`config.mk`:
```
export PLATFORM = asap7
export DESIGN_NAME = wash_seq
export DESIGN_NICKNAME = d
export VERILOG_FILES = /design/src/rtl/wash_seq.sv
export SDC_FILE = /design/constraint.sdc
export NUM_CORES = 1
export LEC_CHECK = 0
export BUFFER_PORTS_ARGS = -buffer_cell BUFx3_ASAP7_75t_R
export CELL_PAD_IN_SITES_DETAIL_PLACEMENT = 1
export CELL_PAD_IN_SITES_GLOBAL_PLACEMENT = 1
export CORE_AREA = 1 1 15.1 11.8
export CORNER = WC
export DETAILED_ROUTE_END_ITERATION = 6
export DIE_AREA = 0 0 16.1 12.8
export HOLD_SLACK_MARGIN = 5.0
export PLACE_DENSITY_LB_ADDON = 0.1
export SETUP_SLACK_MARGIN = 50.0
export SLEW_MARGIN = 10
export SYNTH_ARGS = -nofsm -noshare
export SYNTH_HDL_FRONTEND = slang
export SYNTH_SLANG_ARGS = --single-unit
```
`constraint.sdc`:
```
# times in ps, capacitances in fF
create_clock -name clk -period 1428 [get_ports clk]
set_input_delay 0 -clock clk [delete_from_list [all_inputs] [get_ports clk]]
set_output_delay 0 -clock clk [all_outputs]
set_load 1 [all_outputs]
```
`src/rtl/wash_seq.sv`:
```
// Washing-machine stage sequencer.
// Runs the wash stage as FILL -> WASH -> DRAIN -> SPIN -> DONE for the latched
// programme. It drives the phase lights, the water-level bar and a four-digit
// multiplexed seven-segment display of the phase code and remaining seconds.
module wash_seq #(
   parameter int TICK_CYCLES = 100000000,
   parameter int SCAN_CYCLES = 100000
) (
   input  logic       clk,
   input  logic       rst,
   input  logic       en,
   input  logic [1:0] mode,
   input  logic       pause_pos,
   output logic [7:0] seg,
   output logic [3:0] seg_en,
   output logic [7:0] st_light,
   output logic [7:0] wt_light,
   output logic       done
);

   localparam int TICK_W = (TICK_CYCLES > 1) ? $clog2(TICK_CYCLES) : 1;
   localparam int SCAN_W = (SCAN_CYCLES > 1) ? $clog2(SCAN_CYCLES) : 1;
   localparam logic [TICK_W-1:0] TICK_LAST = TICK_W'(TICK_CYCLES - 1);
   localparam logic [SCAN_W-1:0] SCAN_LAST = SCAN_W'(SCAN_CYCLES - 1);

   typedef enum logic [2:0] {
      IDLE  = 3'd0,
      FILL  = 3'd1,
      WASH  = 3'd2,
      DRAIN = 3'd3,
      SPIN  = 3'd4,
      DONE  = 3'd5
   } state_t;

   state_t            state_q, state_d;

   logic [1:0]        mode_q, mode_d;
   logic              paused_q, paused_d;
   logic [TICK_W-1:0] tickCnt_q, tickCnt_d;
   logic [4:0]        remain_q, remain_d;
   logic [7:0]        wtLight_q, wtLight_d;
   logic [3:0]        barCnt_q, barCnt_d;
   logic              done_q, done_d;

   logic [SCAN_W-1:0] scanCnt_q, scanCnt_d;
   logic [1:0]        slot_q, slot_d;

   logic [1:0]        effMode;
   logic [3:0]        target;
   logic [4:0]        washLoad;
   logic [4:0]        spinLoad;

   logic              inRun;
   logic              nextRun;
   logic              tick;
   logic              phaseEntry;
   logic              fillDone;
   logic              washDone;
   logic              drainDone;
   logic              spinDone;

   logic [4:0]        dispRemain;
   logic [3:0]        tensDig;
   logic [3:0]        onesDig;
   logic [3:0]        phaseCode;

   // Standard seven-segment patterns, segment a in bit 0, dp always off
   function automatic logic [7:0] sevenSeg(input logic [3:0] digit);
      logic [7:0] pattern;
      case (digit)
         4'd0:    pattern = 8'h3F;
         4'd1:    pattern = 8'h06;
         4'd2:    pattern = 8'h5B;
         4'd3:    pattern = 8'h4F;
         4'd4:    pattern = 8'h66;
         4'd5:    pattern = 8'h6D;
         4'd6:    pattern = 8'h7D;
         4'd7:    pattern = 8'h07;
         4'd8:    pattern = 8'h7F;
         4'd9:    pattern = 8'h6F;
         default: pattern = 8'h00;
      endcase
      return pattern;
   endfunction

   assign inRun      = (state_q == FILL) || (state_q == WASH) ||
                       (state_q == DRAIN) || (state_q == SPIN);
   assign nextRun    = (state_d == FILL) || (state_d == WASH) ||
                       (state_d == DRAIN) || (state_d == SPIN);
   assign tick       = inRun && !paused_q && (tickCnt_q == TICK_LAST);
   assign phaseEntry = (state_d != state_q);

   assign fillDone   = tick && (barCnt_q == (target - 4'd1));
   assign washDone   = tick && (remain_q == 5'd1);
   assign drainDone  = tick && (barCnt_q == 4'd1);
   assign spinDone   = tick && (remain_q == 5'd1);

   assign done       = done_q;

   // Programme constants; while idle the live mode is used because it is latched on the same edge
   always_comb begin
      effMode  = (state_q == IDLE) ? mode : mode_q;
      target   = 4'd0;
      washLoad = 5'd0;
      case (effMode)
         2'b01: begin
            target   = 4'd3;
            washLoad = 5'd10;
         end
         2'b10: begin
            target   = 4'd5;
            washLoad = 5'd15;
         end
         2'b11: begin
            target   = 4'd8;
            washLoad = 5'd20;
         end
         default: begin
            target   = 4'd0;
            washLoad = 5'd0;
         end
      endcase
      spinLoad = (effMode == 2'b00) ? 5'd10 : 5'd5;
   end

   // Phase state register
   always_ff @(posedge clk or negedge rst) begin
      if (!rst) begin
         state_q <= IDLE;
      end else begin
         state_q <= state_d;
      end
   end

   // Phase sequencing; dropping en aborts to IDLE from anywhere and beats a pause request
   always_comb begin
      state_d = state_q;
      if (!en) begin
         state_d = IDLE;
      end else begin
         case (state_q)
            IDLE:    state_d = (mode == 2'b00) ? SPIN : FILL;
            FILL:    if (fillDone)  state_d = WASH;
            WASH:    if (washDone)  state_d = DRAIN;
            DRAIN:   if (drainDone) state_d = SPIN;
            SPIN:    if (spinDone)  state_d = DONE;
            DONE:    state_d = DONE;
            default: state_d = IDLE;
         endcase
      end
   end

   // Phase lights, water bar and the multiplexed digit currently being scanned
   always_comb begin
      st_light = 8'h00;
      wt_light = 8'h00;
      seg      = 8'h00;
      seg_en   = 4'h0;
      case (state_q)
         FILL:    st_light = 8'h08;
         WASH:    st_light = 8'h10;
         DRAIN:   st_light = 8'h20;
         SPIN:    st_light = 8'h40;
         default: st_light = 8'h00;
      endcase
      if (inRun) begin
         st_light[7] = paused_q;
      end
      if (state_q != IDLE) begin
         wt_light = wtLight_q;
         seg_en   = 4'b0001 << slot_q;
         case (slot_q)
            2'd3:    seg = sevenSeg(phaseCode);
            2'd2:    seg = 8'h00;
            2'd1:    seg = sevenSeg(tensDig);
            default: seg = sevenSeg(onesDig);
         endcase
      end
   end

   // Seconds shown on the display, derived per phase, then split into two BCD digits
   always_comb begin
      dispRemain = 5'd0;
      phaseCode  = 4'd0;
      case (state_q)
         FILL: begin
            dispRemain = {1'b0, target - barCnt_q};
            phaseCode  = 4'd1;
         end
         WASH: begin
            dispRemain = remain_q;
            phaseCode  = 4'd2;
         end
         DRAIN: begin
            dispRemain = {1'b0, barCnt_q};
            phaseCode  = 4'd3;
         end
         SPIN: begin
            dispRemain = remain_q;
            phaseCode  = 4'd4;
         end
         default: begin
            dispRemain = 5'd0;
            phaseCode  = 4'd0;
         end
      endcase
      if (dispRemain >= 5'd20) begin
         tensDig = 4'd2;
         onesDig = 4'(dispRemain - 5'd20);
      end else if (dispRemain >= 5'd10) begin
         tensDig = 4'd1;
         onesDig = 4'(dispRemain - 5'd10);
      end else begin
         tensDig = 4'd0;
         onesDig = 4'(dispRemain);
      end
   end

   // Next values for mode latch, pause flag, tick counter, countdown and water level
   always_comb begin
      mode_d    = mode_q;
      paused_d  = paused_q;
      tickCnt_d = tickCnt_q;
      remain_d  = remain_q;
      wtLight_d = wtLight_q;
      barCnt_d  = barCnt_q;
      done_d    = 1'b0;
      if (!en) begin
         paused_d  = 1'b0;
         tickCnt_d = '0;
         remain_d  = 5'd0;
         wtLight_d = 8'h00;
         barCnt_d  = 4'd0;
      end else begin
         if (state_q == IDLE) begin
            mode_d = mode;
         end

         if (!nextRun) begin
            paused_d = 1'b0;
         end else if (inRun && pause_pos) begin
            paused_d = !paused_q;
         end

         if (phaseEntry || !inRun) begin
            tickCnt_d = '0;
         end else if (!paused_q) begin
            tickCnt_d = tick ? '0 : tickCnt_q + TICK_W'(1);
         end

         if (phaseEntry && (state_d == WASH)) begin
            remain_d = washLoad;
         end else if (phaseEntry && (state_d == SPIN)) begin
            remain_d = spinLoad;
         end else if (tick && ((state_q == WASH) || (state_q == SPIN))) begin
            remain_d = remain_q - 5'd1;
         end

         if (tick && (state_q == FILL)) begin
            wtLight_d = {wtLight_q[6:0], 1'b1};
            barCnt_d  = barCnt_q + 4'd1;
         end else if (tick && (state_q == DRAIN)) begin
            wtLight_d = wtLight_q >> 1;
            barCnt_d  = barCnt_q - 4'd1;
         end

         done_d = (state_q == SPIN) && (state_d == DONE);
      end
   end

   // Datapath registers
   always_ff @(posedge clk or negedge rst) begin
      if (!rst) begin
         mode_q    <= 2'b00;
         paused_q  <= 1'b0;
         tickCnt_q <= '0;
         remain_q  <= 5'd0;
         wtLight_q <= 8'h00;
         barCnt_q  <= 4'd0;
         done_q    <= 1'b0;
      end else begin
         mode_q    <= mode_d;
         paused_q  <= paused_d;
         tickCnt_q <= tickCnt_d;
         remain_q  <= remain_d;
         wtLight_q <= wtLight_d;
         barCnt_q  <= barCnt_d;
         done_q    <= done_d;
      end
   end

   // Digit scan timing; held at slot 0 while idle so every run starts scanning from digit 0
   always_comb begin
      scanCnt_d = scanCnt_q;
      slot_d    = slot_q;
      if ((state_q == IDLE) || (state_d == IDLE)) begin
         scanCnt_d = '0;
         slot_d    = 2'd0;
      end else if (scanCnt_q == SCAN_LAST) begin
         scanCnt_d = '0;
         slot_d    = slot_q + 2'd1;
      end else begin
         scanCnt_d = scanCnt_q + SCAN_W'(1);
      end
   end

   // Scan registers
   always_ff @(posedge clk or negedge rst) begin
      if (!rst) begin
         scanCnt_q <= '0;
         slot_q    <= 2'd0;
      end else begin
         scanCnt_q <= scanCnt_d;
         slot_q    <= slot_d;
      end
   end

endmodule
```
# Yosys cells after proc, flatten, opt, wreduce, memory -nomap -nowiden
# Memory sizes are Yosys's and may differ from the RTL's.
# Index checks and enable logic that the tools add are counted.
# word_totals
output_inout_bits,29
input_bits,6
word_cells,127
ff_bits,70
rom_bits,336
mem_count,3
# mem_list
memory,depth,word_bits,rd,rd_ports_with_merged_regs,write_ports,line_no,text
(name not given),16,7,1,0,0,70,case (digit)
(name not given),16,7,1,0,0,70,
(name not given),16,7,1,0,0,70,
# op_classes
reduce_logical,30
eq_ne,26
mux,45
shift,1
add_sub_neg,10
order_cmp,2
# ops
operator,count
$mux 27,4
$mux 8,5
$mux 17,2
$pmux 5 s3,2
$mux 4,7
$pmux 7 s4,1
$add 27x1->27 const B,1
$eq 27x27->1 const B,1
$pmux 8 s3,1
$mux 5,4
$mux 3,6
$pmux 3 s6,1
$add 17x1->17 const B,1
$eq 17x17->1 const B,1
$eq 3x2->1 const B,4
$eq 3x3->1 const B,4
$logic_and 1x1->1,12
$pmux 3 s4,1
$pmux 4 s3,1
$logic_or 1x1->1,9
$eq 2x2->1 const B,4
$mux 2,4
$sub 4x1->4 const B,2
$eq 3x1->1 const B,2
24 further kinds,34

# Longest topological paths before layout
# Gate-level depths: netlist (run 1).
# logic_depth
ltp_word,16
depth_mapped,14
depth_no_buf,10

# Worst setup path after synthesis (run 1)
# No wires, ideal clock.
# synth_path
kind,flip-flop to flip-flop
startpoint,reg tickCnt_q[0]
endpoint,reg tickCnt_q[25]
path_stages_with_launch,10
setup_time_ps,33.9
slack_ps,754.1
period_less_slack_ps,673.9
required_time_ps,1394.1
arrival_ps,640.0
path_buffers,0
cell_sequence,DFFASRHQNx1 -> OR4x1 -> OR2x2 -> AO31x2 -> OR4x1 -> OR3x1 -> OR5x1 -> OR3x1 -> XOR2x2 -> AND2x2
# synth_between
elab_chain_len,10
elab_cells_between_ends,19
cone_classes,add/sub: 1; eq/ne: 3; mux: 10; reduce/logical: 5
# synth_rtl
item,line_no,text
from (decl),39,"logic [TICK_W-1:0] tickCnt_q, tickCnt_d;"
from (signal assigned),284,tickCnt_q <= tickCnt_d;
$eq 27x27->1,90,assign tick = inRun && !paused_q && (tickCnt_q == TICK_LAST);
$logic_and 1x1->1,90,
"$logic_and 1x1->1, on equally long branches",--,
"$mux 3, on equally long branches",--,
$pmux 3 s6,141,case (state_q)
$mux 3,138,if (!en) begin
$ne 3x3->1,91,assign phaseEntry = (state_d != state_q);
$logic_or 1x1->1,245,if (phaseEntry || !inRun) begin
$mux 27,245,
$mux 27,228,if (!en) begin
# Several ways; a longest one is shown, not always the timed one. The select of a mux whose other input is x is not followed.
# A chain may end at the register's enable or synchronous reset.

# Worst setup path in the final report (run 1)
# layout_path
startpoint,reg state_q[1]
endpoint,out seg[1]
# layout_between
elab_chain_len,12
elab_cells_between_ends,28
cone_classes,add/sub: 3; order compare: 2; eq/ne: 7; mux: 10; reduce/logical: 3; memory: 3
# layout_rtl
item,line_no,text
from (decl),35,"state_t state_q, state_d;"
from (signal assigned),131,state_q <= state_d;
$logic_not 3->1,102,effMode = (state_q == IDLE) ? mode : mode_q;
$mux 2,102,
$eq 2x2->1 or $eq 2x1->1 (tied branches),105,case (effMode)
$pmux 4 s3,105,
$sub 4x4->4,187,"dispRemain = {1'b0, target - barCnt_q};"
$pmux 5 s3,185,case (state_q)
$sub 4x4->4 or $ge 5x4->1 (tied branches),"212, 210",
$mux 4 or $mux 1 (tied branches),210,end else if (dispRemain >= 5'd10) begin
$mux 4 or $mux 2 (tied branches),207,if (dispRemain >= 5'd20) begin
$mem_v2 16x7,--,
$pmux 8 s3,172,case (slot_q)
$mux 8 *,169,if (state_q != IDLE) begin
to (decl),14,"output logic [7:0] seg,"
# Every way passes the cells marked *; elsewhere a longest branch is shown, timed or not.

==> impl_metrics.py, run 1 <==
metrics = {
    "logic_synthesis": {
        "syn_area_um2": 78.9,
        "synth_cell_types": 48,
        "ys_seq_area_share_pct": 33.6,
        "yosys.area.top_type": "DFFASRHQNx1",
        "synth.area.top_cells": "DFFASRHQNx1 (34%), AND3x1 (6.7%), NAND2x1 (6.2%), OR3x1 (4.7%), OAI21x1 (3.4%)",
        "syn_avg_cell_area_um2": 0.131,
        "synth_warnings": 1,
        "syn_inst": 600,
        "synth_top_area_share_pct": 33.6,
        "ys_ff_latch": 70,
    },
    "detailed_routing": {
        "vias": 6031,
        "ant_nets": 0,
        "route.detailed.drc": 0,
        "wirelength_mm": 1.75,
        "wire_per_inst_um": 2.31,
        "vias_per_cell": 7.94,
        "drt-pass1-iter-count": 4,
        "drt-initial-drc-count": 157,
    },
    "worst_setup_path": {
        "crit_required_ps": 1428,
        "cp-endpoint": "seg[1]",
        "worstSetupStartpointType": "register",
        "crit_arrival_ps": 1020,
        "critPathKind": "register to output pin",
        "r2r_cells": 10,
        "reg2reg_from": "state_q[1]$_DFF_PN0_",
        "path_max_fanout": 17,
        "end_kind": "output pin",
        "rrSetupSlack_ps": 503,
        "startpoint": "state_q[1]$_DFF_PN0_",
        "timing.rr.end": "remain_q[4]$_DFFE_PN0P_",
    },
    "final_layout": {
        "area_delta_synth_final_pct": 9.00,
        "antennaDiodeCount": 0,
        "drive_gt1_share_pct": 25.8,
        "nNetsFinal": 683,
        "fill_cells": 1120,
        "layoutNonFillerInstCount": 760,
    },
    "clock_network": {
        "postCtsSetupBuffers": 0,
        "cts_hold_buf": 7,
        "clock-sinks": 70,
        "ctsHtreeMaxLevel": 3,
        "cts_buffers": 9,
        "clk_latency_ps": 95,
        "root_buffer": "BUFx4",
        "path_clk_slew_ps": 35,
        "cts_max_path_buffers": 2,
        "cts_tree": "built",
    },
    "power": {
        "power_density_nw_per_um2": 1210,
        "leakagePower_uw": 0.917,
        "ir_drop_mv": 0.474,
        "power.total_uw": 104,
    },
    "floorplan": {
        "core_um2": 148,
        "start_util_pct": 53.4,
        "pin_count": 35,
        "die_area_um2": 206,
        "rows": 39,
        "chipWidth_um": 16.1,
        "fp.dieH_um": 12.8,
    },
    "timing": {
        "period_share_pct": 71.5,
        "maxSlewViolCount": 0,
        "tightest_slew_ps": 259,
        "slew-limit-headroom_pct": 18.9,
        "setup_viol": 0,
        "rsz0062_at_grt": "no",
        "fin_ws_ps": 408,
        "fmax_ghz": 0.980,
        "setup_tns_ps": 0,
        "period_needed_ps": 1020,
        "clock_skew_ps": 7.23,
        "timing.hold.ws_ps": 12.1,
        "finalHoldViolations": 0,
    },
    "outcome": {
        "outcome": "finished clean",
    },
    "global_route": {
        "grt_pass1_wl_mm": 2.83,
        "grt_max_degree": 47,
        "overflow": 0,
        "grt_usage_pct": 10.4,
        "first_global_vias": 5612,
    },
    "worst_hold_path": {
        "hold_class": "input pin to register",
    },
    "placement": {
        "placed_cells": 737,
        "dpl.hpwl_mm": 1.27,
        "io_buffers": 30,
        "place_congestion": 0.596,
        "dpl_worst_slack_ps": 525,
    },
    "run": {
        "maxCapViolations": 0,
    },
}
==> how the worst min path moves through the flow <==
stage,start,end,slack [ps],cells past startpoint
finish,en,mode_q[0]$_DFFE_PN0P_,12,4
global route,en,mode_q[0]$_DFFE_PN0P_,6,4
CTS,en,mode_q[0]$_DFFE_PN0P_,7,4
detailed placement,rst,tickCnt_q[15]$_DFFE_PN0P_,48,1
global placement,rst,tickCnt_q[16]$_DFFE_PN0P_,47,1
floorplan,rst,barCnt_q[0]$_DFFE_PN0P_,-28,0
==> area by class of cell <==
class	count	area [um2]	area share, %
multi-input combinational	441	46.6	54.2
sequential	70	26.5	30.9
timing repair buffer	41	3.50	4.07
tie	74	3.24	3.76
tap	78	2.27	2.65
inverter	40	1.81	2.10
clock buffer	11	1.30	1.51
clock inverter	5	0.685	0.797
==> report_power, final <==
group	switching (uW)	leakage [uW]	internal (uW)	total, uW
combinational	21.2	0.756	17.9	39.8
clock	17.8	0.0303	14.7	32.5
sequential	2.83	0.130	28.4	31.4
==> cell families (layout without fill, tap and decap cells) <==
logic type | after synthesis | count (layout) | share of synthesized area (%)
compound gates | 123 | 123 | 19.2
xor+xnor | 23 | 23 | 4.70
simple gates | 295 | 295 | 35.3
other cells | 2 | 74 | 0.111
buf+inv | 87 | 97 | 7.12
flops | 70 | 70 | 33.6
==> cells in the final DEF (no fill, tap or decap), drive strengths merged, types with 12 or more instances in the layout <==
| cell type | count |
|---|---|
| BUF | 52 |
| OA21 | 13 |
| NOR2 | 26 |
| AND4 | 17 |
| TIEHI | 70 |
| OR2 | 23 |
| NAND2 | 57 |
| XNOR2 | 13 |
| OR4 | 12 |
| INV | 44 |
| OR3 | 43 |
| AND3 | 61 |
| DFFASRHQN | 70 |
| OAI21 | 23 |
| AO21 | 27 |
| AND2 | 29 |
==> worst max-delay path: stages (launching register included) <==
cell         delay [ps]
DFFASRHQNx1         200
AND3x1              135
BUFx2                93
OR3x1                47
AND4x1               54
AND4x1               61
OR3x1               100
OR3x1                67
AOI21x1              24
OR5x1                81
NAND3x1              29
BUFx3                30
==> layer usage <==
| metal | track usage, % | wire (um) | part of all wire, % |
|---|---|---|---|
| M7 | 0 | 0 | 0 |
| M6 | 0 | 0 | 0 |
| M5 | 2.05 | 23 | 1.3 |
| M4 | 2.70 | 170 | 9.7 |
| M3 | 21.2 | 875 | 50 |
| M2 | 25.0 | 682 | 39 |
==> cell usage after synthesis, drive strengths merged <==
cell and n:
OAI22 4, OR2 23, AO31 6, NAND2 57, AO221 10, BUF 47
AND4 17, XNOR2 13, XOR2 10, AO222 1, OA31 1, AND5 9
OR4 12, AO32 7, NAND3 8, NOR2 26, OA33 1, AOI211 2
AO211 2, AO21 27, OA21 13, AOI22 1, OAI21 23, OR3 43
NOR3 4, OA22 1, DFFASRHQN 70, OA211 11, AND3 61, OR5 6
TIEHI 1, TIELO 1, INV 40, AOI21 11, AND2 29, AO22 2
==> state kept, by name, indices dropped and copies added (netlist names) <==
| signal | count |
|---|---|
| barCnt_q | 4 |
| done | 1 |
| mode_q | 2 |
| paused_q | 1 |
| remain_q | 5 |
| scanCnt_q | 17 |
| slot_q | 2 |
| state_q | 3 |
| tickCnt_q | 27 |
| wtLight_q | 8 |
==> through the flow <==
stage / utilization (%) / instance area (um2)
after floorplan: - / 82.0
after global placement: 56.4 / 83.4
after detailed placement: 56.4 / 83.4
after CTS: 58.2 / 86.0
after global routing: 58.2 / 86.0
final: 58.2 / 86.0
Power figures use the tool's default switching activity.
==> run 2: changes to the inputs <==
Settings changed: CORE_AREA 1 1 15.1 11.8 to 1 1 16.4 12.8, DIE_AREA 0 0 16.1 12.8 to 0 0 17.4 13.8.
Clock period 1428 ps to 900 ps, I/O delays scaled along.
==> run 2 against run 1 <==
  * Sequential power grew 57%
  * Count of clock-buffer cells in the layout fell by 1
  * Clock power rose by 44%
  * First-iteration DRC count is 10% lower
  * Utilization shrank 9.3 points
  * Sequential cell count unchanged
  * Register-to-register slack worse by 370 ps
  * Wire length rose by 2.3%
  * Largest cell class unchanged
==> impl_metrics.py, run 2 (synthesis results as in run 1) <==
metrics = {
    "outcome": {
        "outcome": "finished clean",
    },
    "placement": {
        "dpl_worst_slack_ps": 136,
        "io_buffers": 30,
        "place_congestion": 0.578,
        "dpl.hpwl_mm": 1.32,
        "placed_cells": 751,
    },
    "floorplan": {
        "pin_count": 35,
        "chipWidth_um": 17.4,
        "rows": 43,
        "start_util_pct": 44.3,
        "core_um2": 178,
        "fp.dieH_um": 13.8,
        "die_area_um2": 240,
    },
    "global_route": {
        "overflow": 0,
        "first_global_vias": 5538,
        "grt_pass1_wl_mm": 2.85,
        "grt_max_degree": 47,
        "grt_usage_pct": 9.07,
    },
    "detailed_routing": {
        "route.detailed.drc": 0,
        "drt-pass1-iter-count": 4,
        "ant_nets": 0,
        "drt-initial-drc-count": 141,
        "wire_per_inst_um": 2.29,
        "vias": 6028,
        "wirelength_mm": 1.79,
        "vias_per_cell": 7.72,
    },
    "power": {
        "leakagePower_uw": 0.941,
        "ir_drop_mv": 0.751,
        "power.total_uw": 160,
        "power_density_nw_per_um2": 1840,
    },
    "clock_network": {
        "cts_max_path_buffers": 2,
        "ctsHtreeMaxLevel": 3,
        "root_buffer": "BUFx4",
        "path_clk_slew_ps": 35,
        "cts_buffers": 9,
        "clock-sinks": 70,
        "clk_latency_ps": 95,
        "cts_tree": "built",
    },
    "timing": {
        "slew-limit-headroom_pct": 45.1,
        "rsz0062_at_grt": "no",
        "fmax_ghz": 1.21,
        "setup_viol": 0,
        "setup_tns_ps": 0,
        "finalHoldViolations": 0,
        "clock_skew_ps": 7.63,
        "tightest_slew_ps": 176,
        "period_needed_ps": 824,
        "fin_ws_ps": 76.0,
        "maxSlewViolCount": 0,
        "period_share_pct": 91.6,
    },
    "final_layout": {
        "largest_register_ffs": 27,
        "drive_gt1_share_pct": 27.5,
        "layoutNonFillerInstCount": 781,
        "final_core_util_pct": 48.8,
        "regMostFlops": "tickCnt_q",
        "area_delta_synth_final_pct": 10.3,
        "most-common-layout-cells": "DFFASRHQNx1 (70), TIEHIx1 (70), AND3x1 (60), NAND2x1 (56), OR3x1 (40)",
        "fill_cells": 1223,
        "antennaDiodeCount": 0,
        "nNetsFinal": 696,
        "top_regs": "tickCnt_q (27), scanCnt_q (17), wtLight_q (8)",
    },
    "worst_setup_path": {
        "max_stage_delay_ps": 146,
        "crit_required_ps": 900,
        "end_kind": "output pin",
        "path_max_fanout": 14,
        "r2r_cells": 9,
        "worstSetupStartpointType": "register",
        "slowest_stage": "DFFASRHQNx1",
        "crit_arrival_ps": 824,
        "path_cells": "BUFx2, AND3x1, OR2x2, AO221x1, OR3x2, AND2x2, AO222x2, OA211x2, AO21x1, BUFx3",
        "critPathKind": "register to output pin",
    },
    "run": {
        "maxCapViolations": 0,
    },
    "worst_hold_path": {
        "hold_class": "input pin to async pin",
    },
}
run 2: changes by cell type in the layout (fill, tap and decap cells not counted), sizes merged:
cell     delta
BUF        +12
INV         +2
CKINVDC     -1
run 2: final cells by class:
class	instances	area (um2)	area share, %
well taps	86	2.51	2.88
flip-flops and latches	70	26.5	30.5
clock inverters	6	0.569	0.654
inverters	40	1.81	2.08
repair buffers	54	4.65	5.35
tie cells	74	3.24	3.72
multi-input cells	441	46.7	53.7
clock buffers	10	0.991	1.14
run 2: stage by stage:
step,cell area [um2],hold slack (ps)
after floorplan,82.0,-28.2
after global placement,84.1,49.2
after detailed placement,84.1,51.7
after CTS,86.8,7.39
after global routing,87.0,5.61
final,87.0,5.61
run 2: worst paths after layout:
kind                       slack (ps)                     start                         to
hold / removal                      6                       rst      mode_q[0]$_DFFE_PN0P_
setup reg to reg                  130      state_q[2]$_DFF_PN0_  tickCnt_q[25]$_DFFE_PN0P_
min in group clk                   11                        en      mode_q[0]$_DFFE_PN0P_
hold reg to reg                    96  wtLight_q[7]$_DFFE_PN0P_   wtLight_q[7]$_DFFE_PN0P_
max in group asynchronous         827                       rst    barCnt_q[2]$_DFFE_PN0P_
setup / recovery                   76      state_q[2]$_DFF_PN0_                     seg[6]
run 2: critical path, delay by kind of cell, from the launching register on:
family / cells / cell delay, ps
AO/OA/AOI/OAI: 4 / 210
AND/OR/NAND/NOR: 4 / 263
buffers and inverters: 2 / 106
flip-flops: 1 / 146
run 2: routing by layer:
metal	vias up	share of wire, %	wire length, um	track usage [%]
M5	0	1.1	19	1.45
M2	3491	44	781	23.6
M4	20	8.4	150	2.56
M3	287	47	841	16.9
M7	-	0	0	0
M6	0	0	0	0
M1	2230	-	-	-
run 2: timing repair:
item,in CTS,in global routing
hold buffers,6,0
hold endpoints to repair,61,0
setup endpoints to repair,5,7
setup buffers,6,2
pin swaps,0,0
run 2: power breakdown:
group,total [uW],internal [uW],switching (uW)
logic,63.9,29.3,33.7
clock network,46.7,18.1,28.6
registers,49.3,45.1,4.07
total,160,92.4,66.4
==> run 3: changes to the inputs <==
Settings changed: PLACE_DENSITY set to 0.78, PLACE_DENSITY_LB_ADDON 0.1 to not set, REMOVE_ABC_BUFFERS set to 1.
==> run 3 against run 2 <==
  * Largest cell class unchanged
  * Utilization up 0.12 points
  * Count of clock-buffer cells in the layout unchanged
  * Via count up 0.41%
  * Critical path type unchanged
  * Fmax down 0.31%
  * Register-to-register slack better by 7 ps
  * Sequential share of layout area down 0.077 points
==> impl_metrics.py, run 3 (synthesis results as in run 1) <==
metrics = {
    "worst_hold_path": {
        "hold_class": "input pin to register",
        "hold_path_depth": 5,
    },
    "run": {
        "maxCapViolations": 0,
    },
    "final_layout": {
        "antennaDiodeCount": 0,
        "fill_cells": 1184,
        "seqCellArea_um2": 26.5,
        "regMostFlops": "tickCnt_q",
        "most-common-layout-cells": "DFFASRHQNx1 (70), TIEHIx1 (70), AND3x1 (60), NAND2x1 (56), OR3x1 (41)",
        "largest_register_ffs": 27,
        "area_delta_synth_final_pct": 10.5,
        "multi_input_area_um2": 46.7,
        "nNetsFinal": 698,
        "top_regs": "tickCnt_q (27), scanCnt_q (17), wtLight_q (8)",
        "drive_gt1_share_pct": 27.5,
    },
    "clock_network": {
        "root_buffer": "BUFx4",
        "cts_buffers": 9,
        "clk_latency_ps": 97,
        "cts_max_path_buffers": 2,
        "clock-sinks": 70,
        "path_clk_slew_ps": 36,
        "ctsHtreeMaxLevel": 3,
        "cts_tree": "built",
    },
    "floorplan": {
        "start_util_pct": 44.3,
        "rows": 43,
        "core_um2": 178,
        "fp.dieH_um": 13.8,
        "die_area_um2": 240,
        "chipWidth_um": 17.4,
        "pin_count": 35,
    },
    "global_route": {
        "grt_usage_pct": 9.10,
        "grt_max_degree": 39,
        "first_global_vias": 5533,
        "overflow": 0,
        "grt_pass1_wl_mm": 2.84,
    },
    "worst_setup_path": {
        "end_kind": "output pin",
        "worstSetupStartpointType": "register",
        "slowest_stage": "DFFASRHQNx1",
        "r2r_cells": 11,
        "crit_required_ps": 900,
        "critPathKind": "register to output pin",
        "path_max_fanout": 16,
        "max_stage_delay_ps": 116,
        "crit_arrival_ps": 827,
        "path_cells": "BUFx2, BUFx6f, NAND3x2, OR3x1, AND5x1, AO221x1, OR3x2, AND2x2, AO222x2, OA211x2, AO21x1, BUFx3",
    },
    "detailed_routing": {
        "ant_nets": 0,
        "wirelength_mm": 1.81,
        "wire_per_inst_um": 2.31,
        "vias_per_cell": 7.73,
        "wl_m4_um": 170,
        "wl_m3_um": 865,
        "wl_m2_um": 752,
        "drt-pass1-iter-count": 3,
        "vias": 6053,
        "route.detailed.drc": 0,
        "drt-initial-drc-count": 208,
    },
    "power": {
        "seq_power_share_pct": 30.7,
        "switching_power_uw": 67.7,
        "power_density_nw_per_um2": 1840,
        "power.share.switching_pct": 42.2,
        "leakagePower_uw": 0.938,
        "ir_drop_mv": 0.757,
        "pwr-share-comb_pct": 40.0,
        "p_int_uw": 91.9,
        "p_clk_share_pct": 29.4,
    },
    "timing": {
        "period_needed_ps": 827,
        "setup_viol": 0,
        "timing.hold.ws_ps": 17.5,
        "fmax_ghz": 1.21,
        "tightest_slew_ps": 234,
        "finalHoldViolations": 0,
        "maxSlewViolCount": 0,
        "rsz0062_at_grt": "no",
        "period_share_pct": 91.8,
        "setup_tns_ps": 0,
        "slew-limit-headroom_pct": 26.8,
        "clock_skew_ps": 7.82,
    },
    "placement": {
        "dpl.hpwl_mm": 1.32,
        "place_congestion": 0.590,
        "io_buffers": 30,
    },
    "outcome": {
        "outcome": "finished clean",
    },
}
[run 3: what timing repair did]
item | in CTS | in global routing
hold buffers | 7 | 1
endpoints found under the setup margin | 7 | 5
hold endpoints to repair | 53 | 1
setup buffers | 4 | 5
[run 3: worst paths after layout]
kind	start	end	slack, ps
worst max-delay path	state_q[1]$_DFF_PN0_	seg[6]	73
worst min-delay path	mode[1]	remain_q[2]$_DFFE_PN0P_	18
worst max register to register	state_q[1]$_DFF_PN0_	remain_q[2]$_DFFE_PN0P_	137
worst min register to register	wtLight_q[0]$_DFFE_PN0P_	wtLight_q[0]$_DFFE_PN0P_	90
max in group asynchronous	rst	tickCnt_q[21]$_DFFE_PN0P_	796
min in group asynchronous	rst	wtLight_q[0]$_DFFE_PN0P_	21
[run 3: final cells by class]
cell class | count | area share [%]
tie cells | 74 | 3.71
flip-flops and latches | 70 | 30.4
inverters | 40 | 2.07
well taps | 86 | 2.88
multi-input cells | 441 | 53.5
clock inverters | 6 | 0.870
repair buffers | 56 | 5.38
clock buffers | 10 | 1.14
[run 3: power groups by stage]
stage,clock network (uW),registers [uW],logic (uW)
6_report,47.2,49.2,64.2
4_1_cts,47.8,49.1,63.3
3_3_place_gp,0,50.7,61.3
5_1_grt,50.4,49.4,67.1
3_5_place_dp,0,50.7,62.1
2_1_floorplan,0,50.6,48.7
[run 3: critical path: cells and delay by family (launching register included)]
| family | cells | cell delay (ps) |
|---|---|---|
| buffers and inverters | 3 | 99 |
| and+or+nand+nor | 5 | 304 |
| DFF | 1 | 116 |
| AOI/OAI and AO/OA | 4 | 206 |
[run 3: stage by stage]
stage / cell area (um2) / cells / util [%] / setup slack (ps) / power, uW
4_1_cts: 86.7 / 777 / 48.7 / 59.0 / 160
2_1_floorplan: 78.2 / 625 / - / 66.4 / 99.2
5_1_grt: 87.2 / 783 / 49.0 / 53.8 / 167
6_report: 87.2 / 783 / 49.0 / 73.4 / 161
3_3_place_gp: 84.0 / 750 / 47.2 / 110 / 112
3_5_place_dp: 84.0 / 750 / 47.2 / 97.7 / 113
[run 3: layer usage]
layer  up-vias  part of all wire, %  track usage (%)
M2        3471                   42             23.4
M3         313                   48             17.2
M4          35                  9.4             2.59
M7           -                    0                0
M6           0                    0                0
M5           0                  1.2             1.33
M1        2234                    -                -
